This run uses the IHP SG13G2 PDK with a modified .lib file. The gates' delay, capacitance and power values were changed, so the results differ from those of the original IHP SG13G2. The other PDK files (.lef, .gds, wire RC) are unchanged.

<file path="src/rtl/ca_pkg.sv">
// Shared types and constants for the ring cellular-automaton runner.
package ca_pkg;

  typedef enum logic [1:0] {
    IDLE = 2'd0,
    RUN  = 2'd1,
    DONE = 2'd2
  } ca_state_t;

  localparam logic [3:0] RULE_XOR  = 4'b0110;
  localparam logic [3:0] RULE_ID   = 4'b1010;
  localparam logic [3:0] RULE_ROTR = 4'b1100;

endpackage

</file>
<file path="src/rtl/ca_next_state.sv">
// Combinational next-generation logic: each cell looks up the rule table
// with {right neighbour, self}; the top cell wraps around to cell 0.
module ca_next_state #(
  parameter int N = 8
) (
  input  logic [N-1:0] state,
  input  logic [3:0]   rule,
  output logic [N-1:0] next
);

  for (genvar i = 0; i < N; i++) begin : g_cell
    assign next[i] = rule[{state[(i + 1) % N], state[i]}];
  end

endmodule

</file>
<file path="src/rtl/ca_runner.sv">
// Runs a 1-D ring automaton for a latched number of generations.
// Build option CA_RUNNER_HALT_EN: stop early once the ring reaches a fixed point.
module ca_runner
  import ca_pkg::*;
#(
  parameter int N  = 8,
  parameter int CW = 8
) (
  input  logic          clk,
  input  logic          reset,
  input  logic          start,
  input  logic [N-1:0]  seed,
  input  logic [3:0]    rule,
  input  logic [CW-1:0] gens,
  output logic          busy,
  output logic          done,
  output logic [N-1:0]  state_q,
  output logic [CW-1:0] gen_cnt,
  output logic          stable
);

  ca_state_t     fsm;
  logic [3:0]    rule_l;
  logic [CW-1:0] gens_l;
  logic [N-1:0]  next;
  logic [CW-1:0] gen_inc;
  logic          fixed_pt;

  ca_next_state #(.N(N)) u_next (
    .state (state_q),
    .rule  (rule_l),
    .next  (next)
  );

  assign gen_inc = gen_cnt + CW'(1);

`ifdef CA_RUNNER_HALT_EN
  assign fixed_pt = (next == state_q);
`else
  assign fixed_pt = 1'b0;
`endif

  always_ff @(posedge clk or posedge reset) begin
    if (reset) begin
      fsm     <= IDLE;
      state_q <= '0;
      gen_cnt <= '0;
      rule_l  <= '0;
      gens_l  <= '0;
      busy    <= 1'b0;
      done    <= 1'b0;
      stable  <= 1'b0;
    end else begin
      case (fsm)
        IDLE: begin
          if (start) begin
            state_q <= seed;
            rule_l  <= rule;
            gens_l  <= gens;
            gen_cnt <= '0;
            stable  <= 1'b0;
            if (gens == '0) begin
              fsm  <= DONE;
              done <= 1'b1;
            end else begin
              fsm  <= RUN;
              busy <= 1'b1;
            end
          end
        end
        RUN: begin
          state_q <= next;
          gen_cnt <= gen_inc;
          // Counter stops at the latched target, so it never wraps.
          if (gen_inc == gens_l || fixed_pt) begin
            fsm    <= DONE;
            busy   <= 1'b0;
            done   <= 1'b1;
            stable <= fixed_pt;
          end
        end
        DONE: begin
          fsm  <= IDLE;
          done <= 1'b0;
        end
        default: begin
          fsm  <= IDLE;
          busy <= 1'b0;
          done <= 1'b0;
        end
      endcase
    end
  end

endmodule

</file>
<file path="config.mk">
export PLATFORM = ihp-sg13g2
export DESIGN_NAME = ca_runner
export DESIGN_NICKNAME = d
export VERILOG_FILES = /design/src/rtl/ca_pkg.sv /design/src/rtl/ca_next_state.sv /design/src/rtl/ca_runner.sv
export SDC_FILE = /design/constraint.sdc
export NUM_CORES = 1
export LEC_CHECK = 0
export BUFFER_PORTS_ARGS = -buffer_cell sg13g2_buf_2
export CORE_MARGIN = 20
export CORE_UTILIZATION = 45
export CTS_CLUSTER_DIAMETER = 60
export DETAILED_ROUTE_END_ITERATION = 8
export LIB_FILES = /design/modified/sg13g2_stdcell_typ_1p20V_25C.lib
export MAX_ROUTING_LAYER = Metal4
export PLACE_DENSITY = 0.77
export SETUP_SLACK_MARGIN = 0.02
export SKIP_LAST_GASP = 1
export SLEW_MARGIN = 20
export SYNTH_ARGS = -nofsm -noshare
export SYNTH_HDL_FRONTEND = slang
export SYNTH_SLANG_ARGS = --single-unit
</file>
<file path="constraint.sdc">
create_clock -name clk -period 2 [get_ports clk]
set_clock_uncertainty 0.15 [all_clocks]
set_input_delay 0.1 -clock clk [delete_from_list [all_inputs] [get_ports clk]]
set_output_delay 0.1 -clock clk [all_outputs]
set_load 0.01 [all_outputs]
</file>
<file path="ihp-sg13g2_excerpts/config.mk">
# Some lines of ihp-sg13g2/config.mk
# A value set with ?= is a default, which the design's own settings replace.
export DONT_USE_CELLS += \
sg13g2_lgcp_1 \
sg13g2_sighold \
sg13g2_slgcp_1 \
sg13g2_dfrbp_2
export IO_PLACER_V ?= Metal2
export IO_PLACER_H ?= Metal3
export CORE_MARGIN ?= 17.5
export PLACE_DENSITY ?= 0.65
export MIN_ROUTING_LAYER    ?= Metal2
export MAX_ROUTING_LAYER    ?= Metal5
</file>
<file path="ihp-sg13g2_excerpts/tech.lef">
# Some lines of ihp-sg13g2/lef/sg13g2_tech.lef
LAYER Metal2
  TYPE ROUTING ;
  DIRECTION VERTICAL ;
  PITCH 0.48 ;
  WIDTH 0.20 ;
END Metal2
LAYER Metal3
  TYPE ROUTING ;
  DIRECTION HORIZONTAL ;
  PITCH 0.42 ;
  WIDTH 0.20 ;
END Metal3
LAYER Metal4
  TYPE ROUTING ;
  DIRECTION VERTICAL ;
  PITCH 0.48 ;
  WIDTH 0.20 ;
END Metal4
LAYER Metal5
  TYPE ROUTING ;
  DIRECTION HORIZONTAL ;
  PITCH 0.42 ;
  WIDTH 0.20 ;
END Metal5
# Some lines of ihp-sg13g2/lef/sg13g2_stdcell.lef
SITE CoreSite
  CLASS CORE ;
  SIZE 0.48 BY 3.78 ;
END CoreSite
</file>
<file path="ihp-sg13g2_excerpts/setRC.tcl">
# Some lines of ihp-sg13g2/setRC.tcl
# kohm/um and pF/um, for estimates until the routed wires are extracted.
set_layer_rc -layer Metal2 -resistance 2.53519E-03 -capacitance 1.69121E-04
set_layer_rc -layer Metal3 -resistance 1.54329E-03 -capacitance 1.82832E-04
set_layer_rc -layer Metal4 -resistance 6.31424E-04 -capacitance 1.66454E-04
set_layer_rc -layer Metal5 -resistance 6.84051E-04 -capacitance 8.57431E-05
set_wire_rc -signal -resistance 2.07259E-03 -capacitance 1.73072E-04
set_wire_rc -clock -resistance 2.48603E-03 -capacitance 1.44812E-04
</file>
<file path="ihp-sg13g2_excerpts/modified/cells.lib">
/* modified .lib: these are not the original PDK's values */
/* An excerpt, not the whole library; the values are the modified ones that the flow read. It holds,
   for a selection of cell families, the type with the most total area after synthesis (run 1). Some
   cells of the worst setup path after synthesis (run 1) are included. Some of that path's arcs have
   their delay table, with only the index points near the path's slews and loads. Of an arc's
   conditions, only those that set its delay on the path are kept. Further tables are examples, with
   their first few index points only. Other cells, attributes and tables are omitted. */
/* /design/modified/sg13g2_stdcell_typ_1p20V_25C.lib (modified) */
library (sg13g2_stdcell_typ_1p20V_25C) {
  delay_model : table_lookup;
  capacitive_load_unit (1,pf);
  leakage_power_unit : "1pW";
  time_unit : "1ns";
  voltage_unit : "1V";
  nom_voltage : 1.2;
  power_lut_template (POWER_7x7ds1) {
    variable_1 : input_transition_time;
    variable_2 : total_output_net_capacitance;
  }
  lu_table_template (TIMING_DELAY_7x7ds1) {
    variable_1 : input_net_transition;
    variable_2 : total_output_net_capacitance;
  }
  power_lut_template (passive_POWER_7x1ds1) {
    variable_1 : input_transition_time;
  }
  cell (sg13g2_a21o_1) {
    area : 12.7008;
    pin (X) {
      direction : "output";
      function : "((A1*A2)+B1)";
      timing () {
        related_pin : "A2";
        timing_sense : positive_unate;
        timing_type : combinational;
        when : "!B1";
        cell_rise (TIMING_DELAY_7x7ds1) {
          index_1 ("0.174, 0.3294");
          index_2 ("0.001, 0.0234");
          values ( \
            "0.16634, 0.250704", \
            "0.209161, 0.29583" \
          );
        }
      }
    }
    pin (A1) {
      direction : "input";
      capacitance : 0.0026904;
    }
    pin (A2) {
      direction : "input";
      capacitance : 0.00277927;
    }
    pin (B1) {
      direction : "input";
      capacitance : 0.00260531;
    }
  }
  cell (sg13g2_a21oi_1) {
    area : 9.072;
    cell_leakage_power : 100.74;
    pin (Y) {
      direction : "output";
      function : "!((A1*A2)+B1)";
    }
    pin (A1) {
      direction : "input";
      capacitance : 0.00298378;
    }
    pin (A2) {
      direction : "input";
      capacitance : 0.003019;
    }
    pin (B1) {
      direction : "input";
      capacitance : 0.00284951;
    }
  }
  cell (sg13g2_and2_1) {
    area : 9.072;
    cell_leakage_power : 125.225;
    pin (X) {
      direction : "output";
      function : "(A*B)";
    }
    pin (A) {
      direction : "input";
      capacitance : 0.00246628;
    }
    pin (B) {
      direction : "input";
      capacitance : 0.00246004;
    }
  }
  cell (sg13g2_and4_2) {
    area : 16.3296;
    pin (X) {
      direction : "output";
      function : "(A*B*C*D)";
      timing () {
        related_pin : "B";
        timing_sense : positive_unate;
        timing_type : combinational;
        cell_rise (TIMING_DELAY_7x7ds1) {
          index_1 ("0.0186, 0.0966, 0.174");
          index_2 ("0.001, 0.0468");
          values ( \
            "0.254032, 0.416237", \
            "0.304443, 0.466542", \
            "0.347283, 0.511217" \
          );
        }
      }
    }
    pin (A) {
      direction : "input";
      capacitance : 0.00230246;
    }
    pin (B) {
      direction : "input";
      capacitance : 0.0024178;
    }
    pin (C) {
      direction : "input";
      capacitance : 0.00241568;
    }
    pin (D) {
      direction : "input";
      capacitance : 0.00242219;
    }
  }
  cell (sg13g2_buf_1) {
    area : 7.2576;
    cell_leakage_power : 94.8726;
    pin (X) {
      direction : "output";
      function : "A";
    }
    pin (A) {
      direction : "input";
      capacitance : 0.00169754;
    }
  }
  cell (sg13g2_buf_8) {
    area : 23.5872;
    pin (X) {
      direction : "output";
      function : "A";
      timing () {
        related_pin : "A";
        timing_sense : positive_unate;
        timing_type : combinational;
        cell_rise (TIMING_DELAY_7x7ds1) {
          index_1 ("0.0966, 0.174");
          index_2 ("0.001, 0.1872");
          values ( \
            "0.127403, 0.228065", \
            "0.160855, 0.264188" \
          );
        }
      }
    }
    pin (A) {
      direction : "input";
      capacitance : 0.00642433;
    }
  }
  cell (sg13g2_dfrbpq_1) {
    area : 48.9888;
    cell_leakage_power : 250.153;
    pin (Q) {
      direction : "output";
      function : "IQ";
      timing () {
        related_pin : "CLK";
        timing_sense : non_unate;
        timing_type : rising_edge;
        cell_rise (TIMING_DELAY_7x7ds1) {
          index_1 ("0.0186, 0.0966, 0.174");
          index_2 ("0.001, 0.0234, 0.039");
          values ( \
            "0.203206, 0.288023, 0.344334", \
            "0.252048, 0.337613, 0.394074", \
            "0.285418, 0.370825, 0.427272" \
          );
        }
      }
    }
    pin (CLK) {
      direction : "input";
      capacitance : 0.00232653;
      internal_power () {
        rise_power (passive_POWER_7x1ds1) {
          index_1 ("0.0186, 0.0966");
          values ( \
            "0.0194424, 0.0187625" \
          );
        }
      }
    }
    pin (D) {
      direction : "input";
      capacitance : 0.00119248;
    }
    pin (RESET_B) {
      direction : "input";
      capacitance : 0.00427279;
    }
    ff (IQ,IQN) {
      clear : "RESET_B'";
      clocked_on : "CLK";
      next_state : "D";
    }
  }
  cell (sg13g2_inv_1) {
    area : 5.4432;
    cell_leakage_power : 32.1316;
    pin (Y) {
      direction : "output";
      function : "!(A)";
      timing () {
        related_pin : "A";
        timing_sense : negative_unate;
        timing_type : combinational;
        cell_rise (TIMING_DELAY_7x7ds1) {
          index_1 ("0.0186, 0.0966");
          index_2 ("0.001, 0.0234, 0.039");
          values ( \
            "0.0217986, 0.0899907, 0.135825", \
            "0.0422234, 0.135022, 0.182683" \
          );
        }
      }
    }
    pin (A) {
      direction : "input";
      capacitance : 0.00206456;
    }
  }
  cell (sg13g2_mux2_1) {
    area : 18.144;
    cell_leakage_power : 157.657;
    pin (X) {
      direction : "output";
      function : "(!S*A0)+(S*A1)";
      timing () {
        related_pin : "A0";
        timing_sense : positive_unate;
        timing_type : combinational;
        cell_rise (TIMING_DELAY_7x7ds1) {
          index_1 ("0.0186, 0.0966, 0.174");
          index_2 ("0.001, 0.0234, 0.039");
          values ( \
            "0.10809, 0.204709, 0.265441", \
            "0.156678, 0.253753, 0.314617", \
            "0.189742, 0.288039, 0.349098" \
          );
        }
      }
      internal_power () {
        related_pin : "S";
        rise_power (POWER_7x7ds1) {
          index_1 ("0.0186, 0.0966");
          index_2 ("0.001, 0.0234, 0.039");
          values ( \
            "0.0155213, 0.0161721, 0.0162191", \
            "0.0153651, 0.0159829, 0.0160828" \
          );
        }
      }
    }
    pin (A0) {
      direction : "input";
      capacitance : 0.00230786;
    }
    pin (A1) {
      direction : "input";
      capacitance : 0.00239423;
    }
    pin (S) {
      direction : "input";
      capacitance : 0.00419176;
    }
  }
  cell (sg13g2_nand2_1) {
    area : 7.2576;
    cell_leakage_power : 47.1224;
    pin (Y) {
      direction : "output";
      function : "!(A*B)";
    }
    pin (A) {
      direction : "input";
      capacitance : 0.00239532;
    }
    pin (B) {
      direction : "input";
      capacitance : 0.00247184;
    }
  }
  cell (sg13g2_nand3_1) {
    area : 9.072;
    pin (Y) {
      direction : "output";
      function : "!(A*B*C)";
      timing () {
        related_pin : "C";
        timing_sense : negative_unate;
        timing_type : combinational;
        cell_fall (TIMING_DELAY_7x7ds1) {
          index_1 ("0.0966, 0.174");
          index_2 ("0.001, 0.0234, 0.039");
          values ( \
            "0.0953268, 0.257327, 0.36477", \
            "0.114872, 0.28771, 0.396568" \
          );
        }
      }
    }
    pin (A) {
      direction : "input";
      capacitance : 0.00239021;
    }
    pin (B) {
      direction : "input";
      capacitance : 0.00249788;
    }
    pin (C) {
      direction : "input";
      capacitance : 0.00247271;
    }
  }
  cell (sg13g2_nor2_1) {
    area : 7.2576;
    cell_leakage_power : 77.1189;
    pin (Y) {
      direction : "output";
      function : "!(A+B)";
      timing () {
        related_pin : "A";
        timing_sense : negative_unate;
        timing_type : combinational;
        cell_rise (TIMING_DELAY_7x7ds1) {
          index_1 ("0.0186, 0.0966");
          index_2 ("0.001, 0.0234, 0.039");
          values ( \
            "0.0381726, 0.157354, 0.239053", \
            "0.0597056, 0.185676, 0.26765" \
          );
        }
      }
    }
    pin (A) {
      direction : "input";
      capacitance : 0.00319271;
    }
    pin (B) {
      direction : "input";
      capacitance : 0.00306501;
    }
  }
  cell (sg13g2_o21ai_1) {
    area : 9.072;
    cell_leakage_power : 72.1848;
    pin (Y) {
      direction : "output";
      function : "!((A1+A2)*B1)";
      timing () {
        related_pin : "A1";
        timing_sense : negative_unate;
        timing_type : combinational;
        cell_rise (TIMING_DELAY_7x7ds1) {
          index_1 ("0.0186, 0.0966, 0.174");
          index_2 ("0.001, 0.0234, 0.039");
          values ( \
            "0.0648363, 0.216918, 0.321054", \
            "0.0924879, 0.248351, 0.352762", \
            "0.110467, 0.275252, 0.380045" \
          );
        }
      }
      internal_power () {
        related_pin : "B1";
        rise_power (POWER_7x7ds1) {
          index_1 ("0.0186, 0.0966");
          index_2 ("0.001, 0.0234, 0.039");
          values ( \
            "0.00191602, 0.00249704, 0.00248842", \
            "0.0017425, 0.00223001, 0.0022741" \
          );
        }
      }
    }
    pin (A1) {
      direction : "input";
      capacitance : 0.00252866;
    }
    pin (A2) {
      direction : "input";
      capacitance : 0.00250545;
    }
    pin (B1) {
      direction : "input";
      capacitance : 0.00240722;
    }
  }
  cell (sg13g2_or2_1) {
    area : 9.072;
    cell_leakage_power : 63.1923;
    pin (X) {
      direction : "output";
      function : "(A+B)";
      timing () {
        related_pin : "A";
        timing_sense : positive_unate;
        timing_type : combinational;
        cell_rise (TIMING_DELAY_7x7ds1) {
          index_1 ("0.0186, 0.0966");
          index_2 ("0.001, 0.0234");
          values ( \
            "0.0603124, 0.130905", \
            "0.100078, 0.17123" \
          );
        }
      }
    }
    pin (A) {
      direction : "input";
      capacitance : 0.00232062;
    }
    pin (B) {
      direction : "input";
      capacitance : 0.00215929;
    }
  }
  cell (sg13g2_tielo) {
    area : 7.2576;
    cell_leakage_power : 48.5923;
    pin (L_LO) {
      direction : "output";
      function : "0";
    }
  }
  cell (sg13g2_xnor2_1) {
    area : 14.5152;
    cell_leakage_power : 165.552;
    pin (Y) {
      direction : "output";
      function : "!(A^B)";
    }
    pin (A) {
      direction : "input";
      capacitance : 0.00483474;
    }
    pin (B) {
      direction : "input";
      capacitance : 0.00437595;
    }
  }
  cell (sg13g2_xor2_1) {
    area : 14.5152;
    pin (X) {
      direction : "output";
      function : "(A^B)";
      timing () {
        related_pin : "B";
        timing_sense : positive_unate;
        timing_type : combinational;
        when : "!A";
        cell_rise (TIMING_DELAY_7x7ds1) {
          index_1 ("0.0966, 0.174");
          index_2 ("0.001, 0.0234");
          values ( \
            "0.177314, 0.395516", \
            "0.212872, 0.431201" \
          );
        }
      }
    }
    pin (A) {
      direction : "input";
      capacitance : 0.00494093;
    }
    pin (B) {
      direction : "input";
      capacitance : 0.00441662;
    }
  }
}
</file>
Results with the modified .lib:
Word-level counts from Yosys, hierarchy flattened
Cells that the tools add are included.

word-level totals
  flip-flop bits (word level) = 33
  output and inout port bits = 19

operators by class
  add/subtract/negate cells = 1
  order comparisons = 8
  eq/ne operators = 7
  multiplexer cells = 34
  bitwise logic cells = 1
  reduce and logical (&&, ||, !) cells = 9

operators with widths
  cell                                                                           number
  8-bit case mux with 2 select lines                                             2
  2-bit by 3-bit less-than comparator with 1-bit output (second input constant)  8
  1-bit binary-select mux with 2-bit select                                      8
  8-bit two-way mux                                                              2
  1-bit two-way mux                                                              15
  8-bit by 1-bit adder with 8-bit output (second input constant)                 1
  8-bit == test                                                                  1
  8-bit zero test                                                                1
  2-bit != test (second input constant)                                          4
  2-bit two-way mux                                                              3
  2-bit AND reduction                                                            3
  3-bit AND reduction                                                            2
  1-bit case mux with 2 select lines                                             2
  2-bit case mux with 2 select lines                                             1
  4-bit AND reduction                                                            1
  1-bit case mux with 3 select lines                                             1
  2-bit by 1-bit == test with 1-bit output (second input constant)               1
  2-bit == test (second input constant)                                          1
  2-bit zero test                                                                1
  2-bit nonzero test                                                             1
  1-bit inverter                                                                 1

Longest topological paths before layout
Gate-level depths: netlist (run 1).

  depth in word-level cells = 4
  gate-level depth with buffers = 7
  mapped depth without buffers = 5

Hierarchy
Synthesis (run 1) repeated with hierarchy kept, for this count alone.

unflattened totals
  cells, all modules = 187
  area total of the unflattened synthesis = 3402.0 um^2

by module, submodules not included
  module         instances  cells each  area an instance (um^2)  sequential area each (um^2)
  ca_runner      1          179         3097.1                   1567.6
  ca_next_state  1          8           304.8                    0.0

Least setup slack after synthesis (run 1)
OpenSTA, ideal clock, no wires.

  kind = flip-flop to flip-flop
  from = register gen_cnt[0]
  to = register done
  data arrival time = 1455 ps
  required time = 1696 ps
  setup slack = 241 ps
  stages on the path, launching flop included = 7
  clock period less this slack = 1759 ps
  cells stage by stage = dfrbpq_1 buf_8 and4_2 xor2_1 nand3_1 a221oi_1 a21o_1

on the way
  cells in the longest elaborated chain, start to end = 4

RTL lines
  item                                    RTL line         text
  from (decl)                             ca_runner.sv:18  output logic [CW-1:0] gen_cnt,
  from (signal assigned)                  ca_runner.sv:73  gen_cnt <= gen_inc;
  8-bit by 1-bit adder with 8-bit output  ca_runner.sv:35  assign gen_inc = gen_cnt + CW'(1);
  8-bit == test                           ca_runner.sv:75  if (gen_inc == gens_l || fixed_pt) begin
  2-bit != test (no line)                 --
  3-bit AND reduction (no line)           --
  to (signal assigned)                    ca_runner.sv:78  done <= 1'b1;
  to (signal assigned)                    ca_runner.sv:84  done <= 1'b0;
  to (signal assigned)                    ca_runner.sv:89  done <= 1'b0;
  to (decl)                               ca_runner.sv:16  output logic done,

No other way between the ends.
A chain may end at the register's enable or synchronous reset.

Worst setup path in the final report (run 1)
  from = register gen_cnt[3]
  to = register busy

on the way
  cells in the longest elaborated chain, start to end = 4

RTL lines
  item                                    RTL line         text
  8-bit by 1-bit adder with 8-bit output  ca_runner.sv:35
  8-bit == test                           ca_runner.sv:75
  2-bit != test (no line)                 --
  4-bit AND reduction (no line)           --
  to (signal assigned)                    ca_runner.sv:50  busy <= 1'b0;
  to (signal assigned)                    ca_runner.sv:77  busy <= 1'b0;
  to (signal assigned)                    ca_runner.sv:88  busy <= 1'b0;
  to (decl)                               ca_runner.sv:15  output logic busy,

No other way between the ends.

The excerpt's cells in the synthesized netlist (run 1)
instances and area
  cell type                      number  area of all instances (um^2)
  dfrbpq_1                       32      1567.6
  mux2_1                         18      326.6
  o21ai_1                        20      181.4
  nor2_1                         17      123.4
  a21oi_1                        13      117.9
  xnor2_1                        7       101.6
  buf_1                          13      94.3
  nand2_1                        12      87.1
  inv_1                          11      59.9
  a21o_1                         4       50.8
  buf_8                          2       47.2
  nand3_1                        5       45.4
  xor2_1                         2       29.0
  and2_1                         3       27.2
  or2_1                          2       18.1
  and4_2                         1       16.3
  tielo                          1       7.3
  types not in the excerpt (13)  41      554.9
  total                          204     3456.1

Cell delays on the worst setup path before layout (run 1)
OpenSTA, ideal clock, no wires.

launch
  kind = flip-flop to flip-flop
  clock arrival at the launching flip-flop = 0.0000 ns

arc by arc
  cell type  timing arc  edges       input transition (ns)  load (pF)  cell delay (ns)
  dfrbpq_1   CLK->Q      rise->rise  0.0000                 0.0165     0.2502
  buf_8      A->X        rise->rise  0.0998                 0.0214     0.1398
  and4_2     B->X        rise->rise  0.0380                 0.0158     0.3192
  xor2_1     B->X        rise->rise  0.1107                 0.0026     0.1991
  nand3_1    C->Y        rise->fall  0.1029                 0.0060     0.1331
  a221oi_1   A1->Y       fall->rise  0.1075                 0.0083     0.2387
  a21o_1     A2->X       rise->rise  0.2027                 0.0012     0.1749

end of the path
  data arrival time = 1.4551 ns
  required time = 1.6957 ns
  setup slack = 0.2406 ns

Results with the modified .lib:
==> results of run 1 <==
## power by group through the flow
stage | combinational [mW] | clock [mW] | sequential, mW
after floorplan | 1.02 | 0 | 2.33
after global placement | 1.22 | 0 | 2.38
after detailed placement | 1.24 | 0 | 2.39
after CTS | 1.30 | 0.333 | 2.36
after global routing | 1.41 | 0.362 | 2.40
final | 1.30 | 0.324 | 2.37
## Yosys cell counts
cell type | n | share of area [%]
nor4_1 | 2 | 0.63
nor3_1 | 2 | 0.52
dfrbpq_1 | 32 | 45
buf_4 | 1 | 0.42
a21oi_1 | 13 | 3.4
and2_1 | 3 | 0.79
buf_2 | 1 | 0.26
xnor2_1 | 7 | 2.9
nand3_1 | 5 | 1.3
and3_1 | 1 | 0.37
a21o_1 | 4 | 1.5
nor2b_1 | 8 | 2.1
inv_1 | 11 | 1.7
buf_1 | 13 | 2.7
nand2_1 | 12 | 2.5
inv_4 | 1 | 0.31
tielo | 1 | 0.21
and4_2 | 1 | 0.47
mux4_1 | 4 | 4.4
nor2_2 | 1 | 0.31
a22oi_1 | 9 | 2.8
o21ai_1 | 20 | 5.2
or2_1 | 2 | 0.52
nand2b_1 | 4 | 1.0
nor2_1 | 17 | 3.6
xor2_1 | 2 | 0.84
nand3b_1 | 2 | 0.73
a221oi_1 | 5 | 2.1
mux2_1 | 18 | 9.4
buf_8 | 2 | 1.4
## stage by stage
step / hold WS, ns / power, mW / utilization, % / instance area [um^2]
final: 0.00463 / 4.00 / 58.9 / 4280
after global routing: 0.0114 / 4.17 / 58.9 / 4280
after CTS: 0.0116 / 4.00 / 58.6 / 4260
after detailed placement: 0.205 / 3.63 / 52.1 / 3790
after global placement: 0.173 / 3.60 / 52.1 / 3790
after floorplan: 0.0798 / 3.36 / - / 3460
## final timing paths
check / endpoint / slack [ns] / cells after the start
max: busy / 0.1 / 6
min: state_q[2] / 0.005 / 2
max reg2reg: busy / 0.1 / 6
min reg2reg: gen_cnt[7] / 0.24 / 1
max in group asynchronous: gen_cnt[1] / 1.14 / 4
min in group clk: gen_cnt[7] / 0.24 / 1
## layout by cell type (no fill, tap or decap), types with 9 or more instances in the layout
master,Yosys,layout
mux2_1,18,18
nand2_1,12,12
buf_1,13,19
dlygate4sd3_1,0,21
a22oi_1,9,9
inv_1,11,11
o21ai_1,20,20
buf_2,1,41
nor2_1,17,17
dfrbpq_1,32,30
a21oi_1,13,13
buf_4,1,9
## cell type report
class | instances | area, um^2 | share of cell area [%]
inverter | 12 | 70.8 | 1.65
multi-input combinational | 142 | 1650 | 38.5
timing repair buffer | 81 | 853 | 19.9
clock buffer | 9 | 131 | 3.05
tie | 1 | 7.26 | 0.170
sequential | 32 | 1570 | 36.7
## state kept, by name (all words and copies together), names as in the netlist
register,count
fsm,2
done,1
gen_cnt,8
state_q,8
rule_l,4
gens_l,8
busy,1
## cells by family after synthesis
family / after synthesis
and+or+nand+nor: 60
AOI/OAI and AO/OA: 51
DFF: 32
buffers and inverters: 29
muxes: 22
xor gates and xnor gates: 9
other: 1
## per-layer routing
layer	track usage, %	routed length (um)	up-vias
Metal4	0	149	0
Metal1	-	-	889
Metal2	15.8	3710	718
Metal5	-	0	-
Metal3	9.40	3000	41
## timing repair
action | 4_1_cts | 5_1_grt
hold buffers | 21 | 0
resized for setup | 0 | 2
setup buffers | 0 | 2
setup endpoints to repair | 0 | 2
hold endpoints to repair | 20 | 0
==> results.txt, run 1 <==
----------------------------------------------------
[Timing]
  Pins over their fanout limit ... 0
  Post-route setup slack ... ~0.096 ns
  Slew @ Worst Pin ... 0.424 ns
  Highest achievable clock rate ... 525 MHz
  Final min period ... 1.90 ns
  Max Slew Vio Count ... 0
  Setup Total Neg Slack ... 0 ns
  Unrepaired setup endpoints after global routing ... false
  Setup violators final ... 0
  Final hold vios ... 0
  Rel. slew slack ... 83.1%
  Share of the cycle needed by the critical path after routing ... 95.2%

[Clock tree]
  Clock network latency to the later pin of the worst-skew pair ... 0.30 ns
  TritonCTS clock tree ... built
  Sink count of the clock tree ... 32
  H-Tree Level Count ... 3
  CTS clk-pin slew, worst paths ... about 0.05 ns
  Number of buffers inserted during clock tree synthesis ... 9
  Clock root buffer master ... buf_4
  Longest Clk Path Bufs ... 2

[Status]
  Result of the run ... complete, no violations

[Placement]
  Placed instance count ... between 200 and 250
  HPWL reported at the end of detailed placement ... between 5 and 6 mm
  Count of buffers from port buffering ... 40
  GPL Wtd Cong ... a little over 0.6
  Worst-case setup slack after placement ... 0.104 ns

[Detailed routing]
  Vias per cell ... 5.95
  Routed length per instance ... around 25 um
  Detailed Routing Iterations Pass 1 ... 4
  Drc violations ... 0
  Violation count after the first detailed-routing iteration ... slightly above 60
  Remaining antenna violation count ... 0
  Total number of vias ... roughly 1,600
  Post-Route WL ... 6.86 mm

[Critical path]
  Series of cell instances along the critical path ... and4_2 > xor2_1 > nand3_1 > a221oi_1 > buf_1 > o21ai_1
  CP max stage delay ... 0.39 ns
  Worst endpoint data arrival time ... about 1.9 ns
  CP Buf/Inv Count ... 1
  Launch instance of the worst register-to-register path ... gen_cnt[3]
  Critical path endpoint category ... flop
  Worst Path Class, Setup ... reg2reg
  Startpoint of the most critical setup path ... gen_cnt[3]
  Type of element launching the critical path ... flop
  Worst-path fanout max ... 6
  Req. time, crit path ... 2.00 ns
  Family of cells with the greatest summed delay on the critical path ... simple AND/OR/NAND/NOR gates
  Cell with the largest stage delay on the worst path ... and4_2

[GRT]
  Wire length of the first global-routing pass ... 10.7 mm
  Number of antenna violations at the first check in global routing ... 0
  GRT Overall Usage ... 8.48%
  Aggregate global routing overflow ... 0
  Via count of the first global-routing pass ... 1,691
  Maximum number of pins on one net before global-route repair ... 9

[Synth]
  Post-synthesis xor/xnor area fraction ... 3.78%
  Compound-gate portion of the synthesized area ... 15.1%
  Simple-gate share of the synthesized area ... 14.9%
  Post-synthesis average cell area ... 16.9 um^2
  Syn Inst Count ... slightly above 200
  Synth cell types ... 30
  Dominant combinational cell family by area after synthesis ... compound AO/OA/AOI/OAI gates
  Part of the Yosys area used for sequential elements ... between 40% and 50%
  Mux cell area share after synthesis ... 13.9%
  Post-synth design cell area ... 3460 um^2
  Total nets after synthesis ... 227
  Post-synthesis register bit count ... 32
  Warnings from Yosys ... 1

[Power]
  Portion of total power attributed to sequential cells ... 59.3%
  Net switching component of the power ... 750 uW
  Leak Pwr ... 175 nW
  Power density over cell area ... 934 nW/um^2
  Switching portion of total power ... 18.8%
  Logic gate share of total power ... 32.6%
  Internal Power ... 3.25 mW
  Maximum VDD drop ... roughly 11 mV
  Power share of the clock group ... around 8%

[Finish]
  Ratio of cells with drive above 1 in the final layout ... 19.9%
  Number of cells in the finished layout apart from fillers ... 277
  Layout overhead on the synthesized area ... 23.8%
  Net total in the final layout ... 302
  Antenna diode count ... 0
  Number of fill cells ... 380

[Floorplanning]
  Die span in y ... 128 um
  Die width ... 128 um
  Standard-cell rows ... 22
  Standard cell core area ... 7260 um^2
  Floorplan die area ... around 16,000 um^2
  I/O pins ... 42
  Starting density of the core ... 47.6%
  # Taps ... 0

[Flow run]
  Maximum Capacitance Violations ... 0

[Worst hold path]
  Hold Path Class ... in2async

----------------------------------------------------
Power figures use the tool's default switching activity.
==> run 2, diff against run 1 <==
- CORE_UTILIZATION: 45 -> 56
- PLACE_DENSITY: 0.77 -> 0.91
Results with the modified .lib:
==> run 2 against run 1 <==
Via count grew 0.79%. Critical endpoint is now done. Sequential cell count is the same. Die area decreased by 14%. First-iteration DRC count increased by 13%. Sequential share of layout area grew 0.098 points. Highest routed layer unchanged. Worst hold slack better by 0.024 ns. Count of clock-buffer cells in the layout stayed put. Maximum frequency is 0.27% higher. Critical path depth is 1 lower. Clock power grew 2%. Non-clock buffer count shrank 1.
==> results.txt, run 2 (same netlist as run 1, synthesis figures left out) <==
----------------------------------------------------
[Detailed routing]
  Violation count after the first detailed-routing iteration ... 69
  Total Metal3 wirelength after detailed routing ... 2.99 mm
  Post-Route WL ... 6.80 mm
  Detailed Routing Iterations Pass 1 ... 4
  Remaining antenna violation count ... 0
  Vias per cell ... 6.02
  Drc violations ... 0
  Routed length on Metal4 ... 148 um
  Total number of vias ... 1,661
  Wire length on Metal2 ... between 3 and 4 mm
  Routed length per instance ... 24.6 um

[Critical path]
  Req. time, crit path ... 1.99 ns
  Cell with the largest stage delay on the worst path ... and4_2
  End of the worst register-to-register path ... done
  Type of element launching the critical path ... flop
  Launch instance of the worst register-to-register path ... gen_cnt[3]
  Critical path endpoint category ... flop
  CP max stage delay ... 0.39 ns
  Worst Path Class, Setup ... reg2reg
  Reg2Reg Setup Slack ... 0.10 ns
  Worst Reg2Reg Path Length in Cells ... 5
  Family of cells with the greatest summed delay on the critical path ... simple AND/OR/NAND/NOR gates
  Series of cell instances along the critical path ... and4_2 > xor2_1 > nand3_1 > a221oi_1 > a21o_1
  Worst-path fanout max ... 6
  Worst endpoint data arrival time ... 1.89 ns
  CP Buf/Inv Count ... 0

[Clock tree]
  CTS clk-pin slew, worst paths ... about 0.050 ns
  TritonCTS clock tree ... built
  Clock network latency to the later pin of the worst-skew pair ... 0.30 ns
  Sink count of the clock tree ... 32
  Clock root buffer master ... buf_4
  Number of buffers inserted during clock tree synthesis ... 9
  Longest Clk Path Bufs ... 2
  H-Tree Level Count ... 3

[Timing]
  Final min period ... 1.90 ns
  Setup Total Neg Slack ... 0 ns
  Highest achievable clock rate ... 527 MHz
  Pins over their fanout limit ... 0
  Worst hold slack ... about 0.029 ns
  Rel. slew slack ... 87.3%
  Unrepaired setup endpoints after global routing ... false
  Final hold vios ... 0
  Share of the cycle needed by the critical path after routing ... 94.9%
  Setup violators final ... 0
  Max Slew Vio Count ... 0
  Slew @ Worst Pin ... roughly 0.32 ns

[Finish]
  Post-route standard cell area excluding fillers ... about 4300 um^2
  Largest registers in the final layout ... gen_cnt: 8 flops, gens_l: 8 flops, state_q: 8 flops
  Final core area utilization ... 72.1%
  Number of fill cells ... 254
  Most common cell after layout, fill and taps aside ... buf_2
  Ratio of cells with drive above 1 in the final layout ... between 10% and 20%
  Highest-count cells in the layout ignoring fill and taps ... buf_2 (42), dfrbpq_1 (31), o21ai_1 (20), dlygate4sd3_1 (20)
  Antenna diode count ... 0
  Net total in the final layout ... 301
  Layout overhead on the synthesized area ... 23.3%

[Power]
  Total design power ... 3.99 mW
  Maximum VDD drop ... 10.9 mV
  Leak Pwr ... roughly 110 nW
  Power density over cell area ... 937 nW/um^2

[Floorplanning]
  Floorplan die area ... roughly 14,000 um^2
  I/O pins ... 42
  Die width ... 119 um
  # Taps ... 0
  Standard cell core area ... 5910 um^2
  Standard-cell rows ... 20
  Die span in y ... about 120 um
  Starting density of the core ... 58.4%

[Placement]
  GPL Wtd Cong ... 0.641
  Count of buffers from port buffering ... 40
  Instance area after placement ... 3770 um^2
  HPWL reported at the end of detailed placement ... 5.09 mm

[Flow run]
  Maximum Capacitance Violations ... 0

[GRT]
  Aggregate global routing overflow ... 0
  GRT Overall Usage ... 9.77%
  Number of antenna violations at the first check in global routing ... 0
  Wire length of the first global-routing pass ... approximately 11 mm
  Maximum number of pins on one net before global-route repair ... 9
  Via count of the first global-routing pass ... 1,686

[Status]
  Result of the run ... complete, no violations

[Worst hold path]
  Hold Path Class ... in2async

----------------------------------------------------
==> run 2: cell count changes in the layout (fill, tap and decap cells not counted) <==
cell | before | now
buf_2 | 41 | 42
dlygate4sd3_1 | 21 | 20
dfrbpq_2 | 2 | 1
buf_1 | 19 | 18
dfrbpq_1 | 30 | 31
==> run 2: final cells by class <==
cell class	count	area (um^2)	area share, %
tie cells	1	7.26	0.170
clock buffers	9	131	3.07
repair buffers	80	838	19.7
flip-flops and latches	32	1570	36.8
inverters	12	70.8	1.66
multi-input cells	142	1650	38.6
==> run 2: repair_timing <==
action	4_1_cts	5_1_grt
gates resized for setup	0	1
setup endpoints to repair	0	2
hold buffers	20	0
endpoints found under the hold margin	19	0
setup buffers	0	4
==> run 2: worst max-delay path by stage <==
stage,from,endpoint,cells past startpoint
floorplan,gen_cnt[0],done,6
global placement,gen_cnt[1],done,5
detailed placement,gen_cnt[2],fsm[1],5
CTS,gen_cnt[2],fsm[1],5
global route,gen_cnt[3],done,5
finish,gen_cnt[3],done,5
==> run 2: power breakdown <==
part	internal, mW	switching (mW)
combinational	0.850	0.442
clock	0.201	0.129
sequential	2.19	0.183
==> run 2: metrics by stage <==
stage	std cells	setup WS, ns
final	276	0.101
after global routing	276	0.00715
after CTS	272	0.122
after detailed placement	243	0.139
after global placement	243	0.214
after floorplan	204	0.241
==> run 2: metal layers <==
| metal | GRT usage (%) | vias to the layer above | part of all wire, % |
|---|---|---|---|
| Metal2 | 18.4 | 747 | 54 |
| Metal5 | - | - | 0 |
| Metal3 | 10.6 | 34 | 44 |
| Metal4 | 0 | 0 | 2.2 |
| Metal1 | - | 880 | - |
==> run 3, diff against run 2 <==
- CORE_UTILIZATION: 56 -> 55
- CTS_CLUSTER_DIAMETER: 60 -> 150
- PLACE_DENSITY: 0.91 -> 0.81
- SYNTH_HIERARCHICAL: default -> 1
Results with the modified .lib:
==> run 3 against run 2 <==
Maximum frequency increased by 5.4%. Via count decreased by 5.6%. Count of clock-buffer cells in the layout unchanged. Wire length decreased by 2.1%. Combinational power decreased by 4%. Clock power decreased by 2%. Register-to-register slack improved by 0.098 ns. Largest power group unchanged. Die area increased by 0.13%. Highest routed layer unchanged.
==> results.txt, run 3 <==
----------------------------------------------------
[Detailed routing]
  Routed length per instance ... around 25 um
  Post-Route WL ... 6.65 mm
  Vias per cell ... 6.01
  Violation count after the first detailed-routing iteration ... 61
  Drc violations ... 0
  Remaining antenna violation count ... 0
  Total number of vias ... 1,568
  Detailed Routing Iterations Pass 1 ... 4

[Power]
  Maximum VDD drop ... 4.48 mV
  Portion of total power attributed to sequential cells ... 60.3%
  Net switching component of the power ... 691 uW
  Internal Power ... 3.24 mW
  Switching portion of total power ... 17.6%
  Power density over cell area ... 940 nW/um^2
  Logic gate share of total power ... 31.5%
  Power share of the clock group ... 8.2%
  Leak Pwr ... roughly 110 nW

[Finish]
  Number of cells in the finished layout apart from fillers ... 261
  Highest-count cells in the layout ignoring fill and taps ... buf_2 (41), dfrbpq_1 (32), o21ai_1 (28), dlygate4sd3_1 (20)
  Most common cell after layout, fill and taps aside ... buf_2
  Largest registers in the final layout ... gen_cnt: 8 flops, gens_l: 8 flops, state_q: 8 flops
  Net total in the final layout ... about 290
  Layout overhead on the synthesized area ... 23.0%
  Ratio of cells with drive above 1 in the final layout ... 19.5%
  Antenna diode count ... 0
  Number of fill cells ... 276

[Timing]
  Final min period ... 1.80 ns
  Setup violators final ... 0
  Setup Total Neg Slack ... 0 ns
  Highest achievable clock rate ... 555 MHz
  Slew @ Worst Pin ... 0.317 ns
  Final hold vios ... 0
  Pins over their fanout limit ... 0
  Rel. slew slack ... 87.4%
  Unrepaired setup endpoints after global routing ... false
  Max Slew Vio Count ... 0
  Share of the cycle needed by the critical path after routing ... 90.0%

[Floorplanning]
  Die span in y ... about 120 um
  # Taps ... 0
  Die width ... 119 um
  Floorplan die area ... 14,100 um^2
  I/O pins ... 42
  Standard-cell rows ... 20
  Starting density of the core ... 57.5%
  Standard cell core area ... 5910 um^2

[Placement]
  Placed instance count ... approximately 230
  Count of buffers from port buffering ... 40
  HPWL reported at the end of detailed placement ... 4.94 mm
  GPL Wtd Cong ... about 0.66

[Clock tree]
  CTS clk-pin slew, worst paths ... 0.05 ns
  CTS Hold Buffers Added ... 20
  Longest Clk Path Bufs ... 2
  Number of buffers inserted during clock tree synthesis ... 9
  TritonCTS clock tree ... built
  Clock root buffer master ... buf_4
  Clock network latency to the later pin of the worst-skew pair ... 0.29 ns
  Sink count of the clock tree ... 32
  Post-cts gate resize count ... 0
  H-Tree Level Count ... 3
  Post-CTS Setup Repair Bufs ... 0

[GRT]
  Via count of the first global-routing pass ... between 1,500 and 2,000
  Number of antenna violations at the first check in global routing ... 0
  Aggregate global routing overflow ... 0
  Wire length of the first global-routing pass ... 10.5 mm
  GRT Overall Usage ... 9.62%
  Maximum number of pins on one net before global-route repair ... 9

[Synth]
  Most used standard cells in the synthesized netlist ... dfrbpq_1 (32), o21ai_1 (28), nand2_1 (17), a21oi_1 (13), mux2_1 (12)
  Post-synth top area cell ... dfrbpq_1
  Synth cell types ... 30
  Warnings from Yosys ... 4
  Syn Inst Count ... roughly 190
  Top flip-flop cell by instance count after synthesis ... dfrbpq_1
  Total nets after synthesis ... 210
  Dominant cell by count in the synthesized netlist ... dfrbpq_1
  Post-synthesis register bit count ... 32
  Leading cell types by total area after synthesis ... dfrbpq_1 (46%), mux4_1 (9.0%), o21ai_1 (7.5%)
  Part of the Yosys area used for sequential elements ... a little under half
  Post-synthesis average cell area ... 18.2 um^2
  Post-synth design cell area ... 3400 um^2
  Top cell type's share of synthesized area ... 46.1%

[Flow run]
  Maximum Capacitance Violations ... 0

[Worst hold path]
  Hold Path Class ... in2reg

[Critical path]
  Worst-path fanout max ... 7
  Type of element launching the critical path ... flop
  Worst Path Class, Setup ... reg2reg
  Req. time, crit path ... 1.97 ns
  Worst endpoint data arrival time ... 1.77 ns
  Critical path endpoint category ... flop

[Status]
  Result of the run ... complete, no violations

----------------------------------------------------
run 3: cell count changes after synthesis, moves of 6 or more:
cell / previous run / this run
nor2_1: 17 / 4
a22oi_1: 9 / 1
o21ai_1: 20 / 28
and2_1: 3 / 10
buf_1: 13 / 7
inv_1: 11 / 5
mux2_1: 18 / 12
run 3: per-stage QoR:
stage	area (um^2)	setup slack, ns	util (%)	hold WS (ns)	power (mW)
2_1_floorplan	3400	0.369	-	0.0554	3.36
3_3_place_gp	3730	0.365	63.0	0.173	3.57
3_5_place_dp	3730	0.255	63.0	0.180	3.60
4_1_cts	4180	0.225	70.7	0.0258	3.95
5_1_grt	4180	0.113	70.7	0.0515	4.09
6_report	4180	0.199	70.7	0.0460	3.93
run 3: power by group through the flow:
| stage | sequential [mW] | clock [mW] | combinational [mW] |
|---|---|---|---|
| finish | 2.37 | 0.324 | 1.24 |
| global route | 2.40 | 0.360 | 1.34 |
| CTS | 2.37 | 0.335 | 1.24 |
| detailed placement | 2.39 | 0 | 1.21 |
| global placement | 2.38 | 0 | 1.19 |
| floorplan | 2.38 | 0 | 0.979 |
run 3: layout make-up:
cell class                 instances  area [um^2]  share of cell area (%)
multi-input combinational        136         1630                    38.9
sequential                        32         1570                    37.5
timing repair buffer              78          822                    19.6
clock buffer                       9          131                    3.12
inverter                           5         27.2                   0.650
tie                                1         7.26                   0.173
run 3: kinds of logic (layout without fill, tap and decap cells):
group | count (synthesis) | in the layout | synth area share [%]
xor gates and xnor gates | 5 | 5 | 2.13
AOI/OAI and AO/OA | 44 | 44 | 12.0
DFF | 32 | 32 | 46.1
buffers and inverters | 18 | 92 | 5.81
muxes | 20 | 20 | 15.4
and+or+nand+nor | 67 | 67 | 18.4
other | 1 | 1 | 0.213
run 3: routing by layer:
layer   up-vias  routed length, um  GRT usage, %
Metal5        -                  0             -
Metal4        0                131             0
Metal3       25               3050          10.6
Metal2      686               3470          18.0
Metal1      857                  -             -
run 3: path summary, 6_finish.rpt:
kind / from / endpoint / slack, ns / cells past startpoint
setup / recovery: gen_cnt[2] / fsm[0] / 0.20 / 6
hold / removal: start / done / 0.05 / 5
setup reg to reg: gen_cnt[2] / fsm[0] / 0.20 / 6
hold reg to reg: fsm[1] / done / 0.23 / 1
max in group asynchronous: reset / gen_cnt[1] / 1.12 / 4
min in group asynchronous: reset / state_q[4] / 0.06 / 2
run 3: worst max-delay path, stage by stage, from the launching register on:
cell and delay (ns):
dfrbpq_1 0.30, nand3_1 0.31, nor2_2 0.18, or3_1 0.14
nand4_1 0.19, and3_1 0.26, o21ai_1 0.09
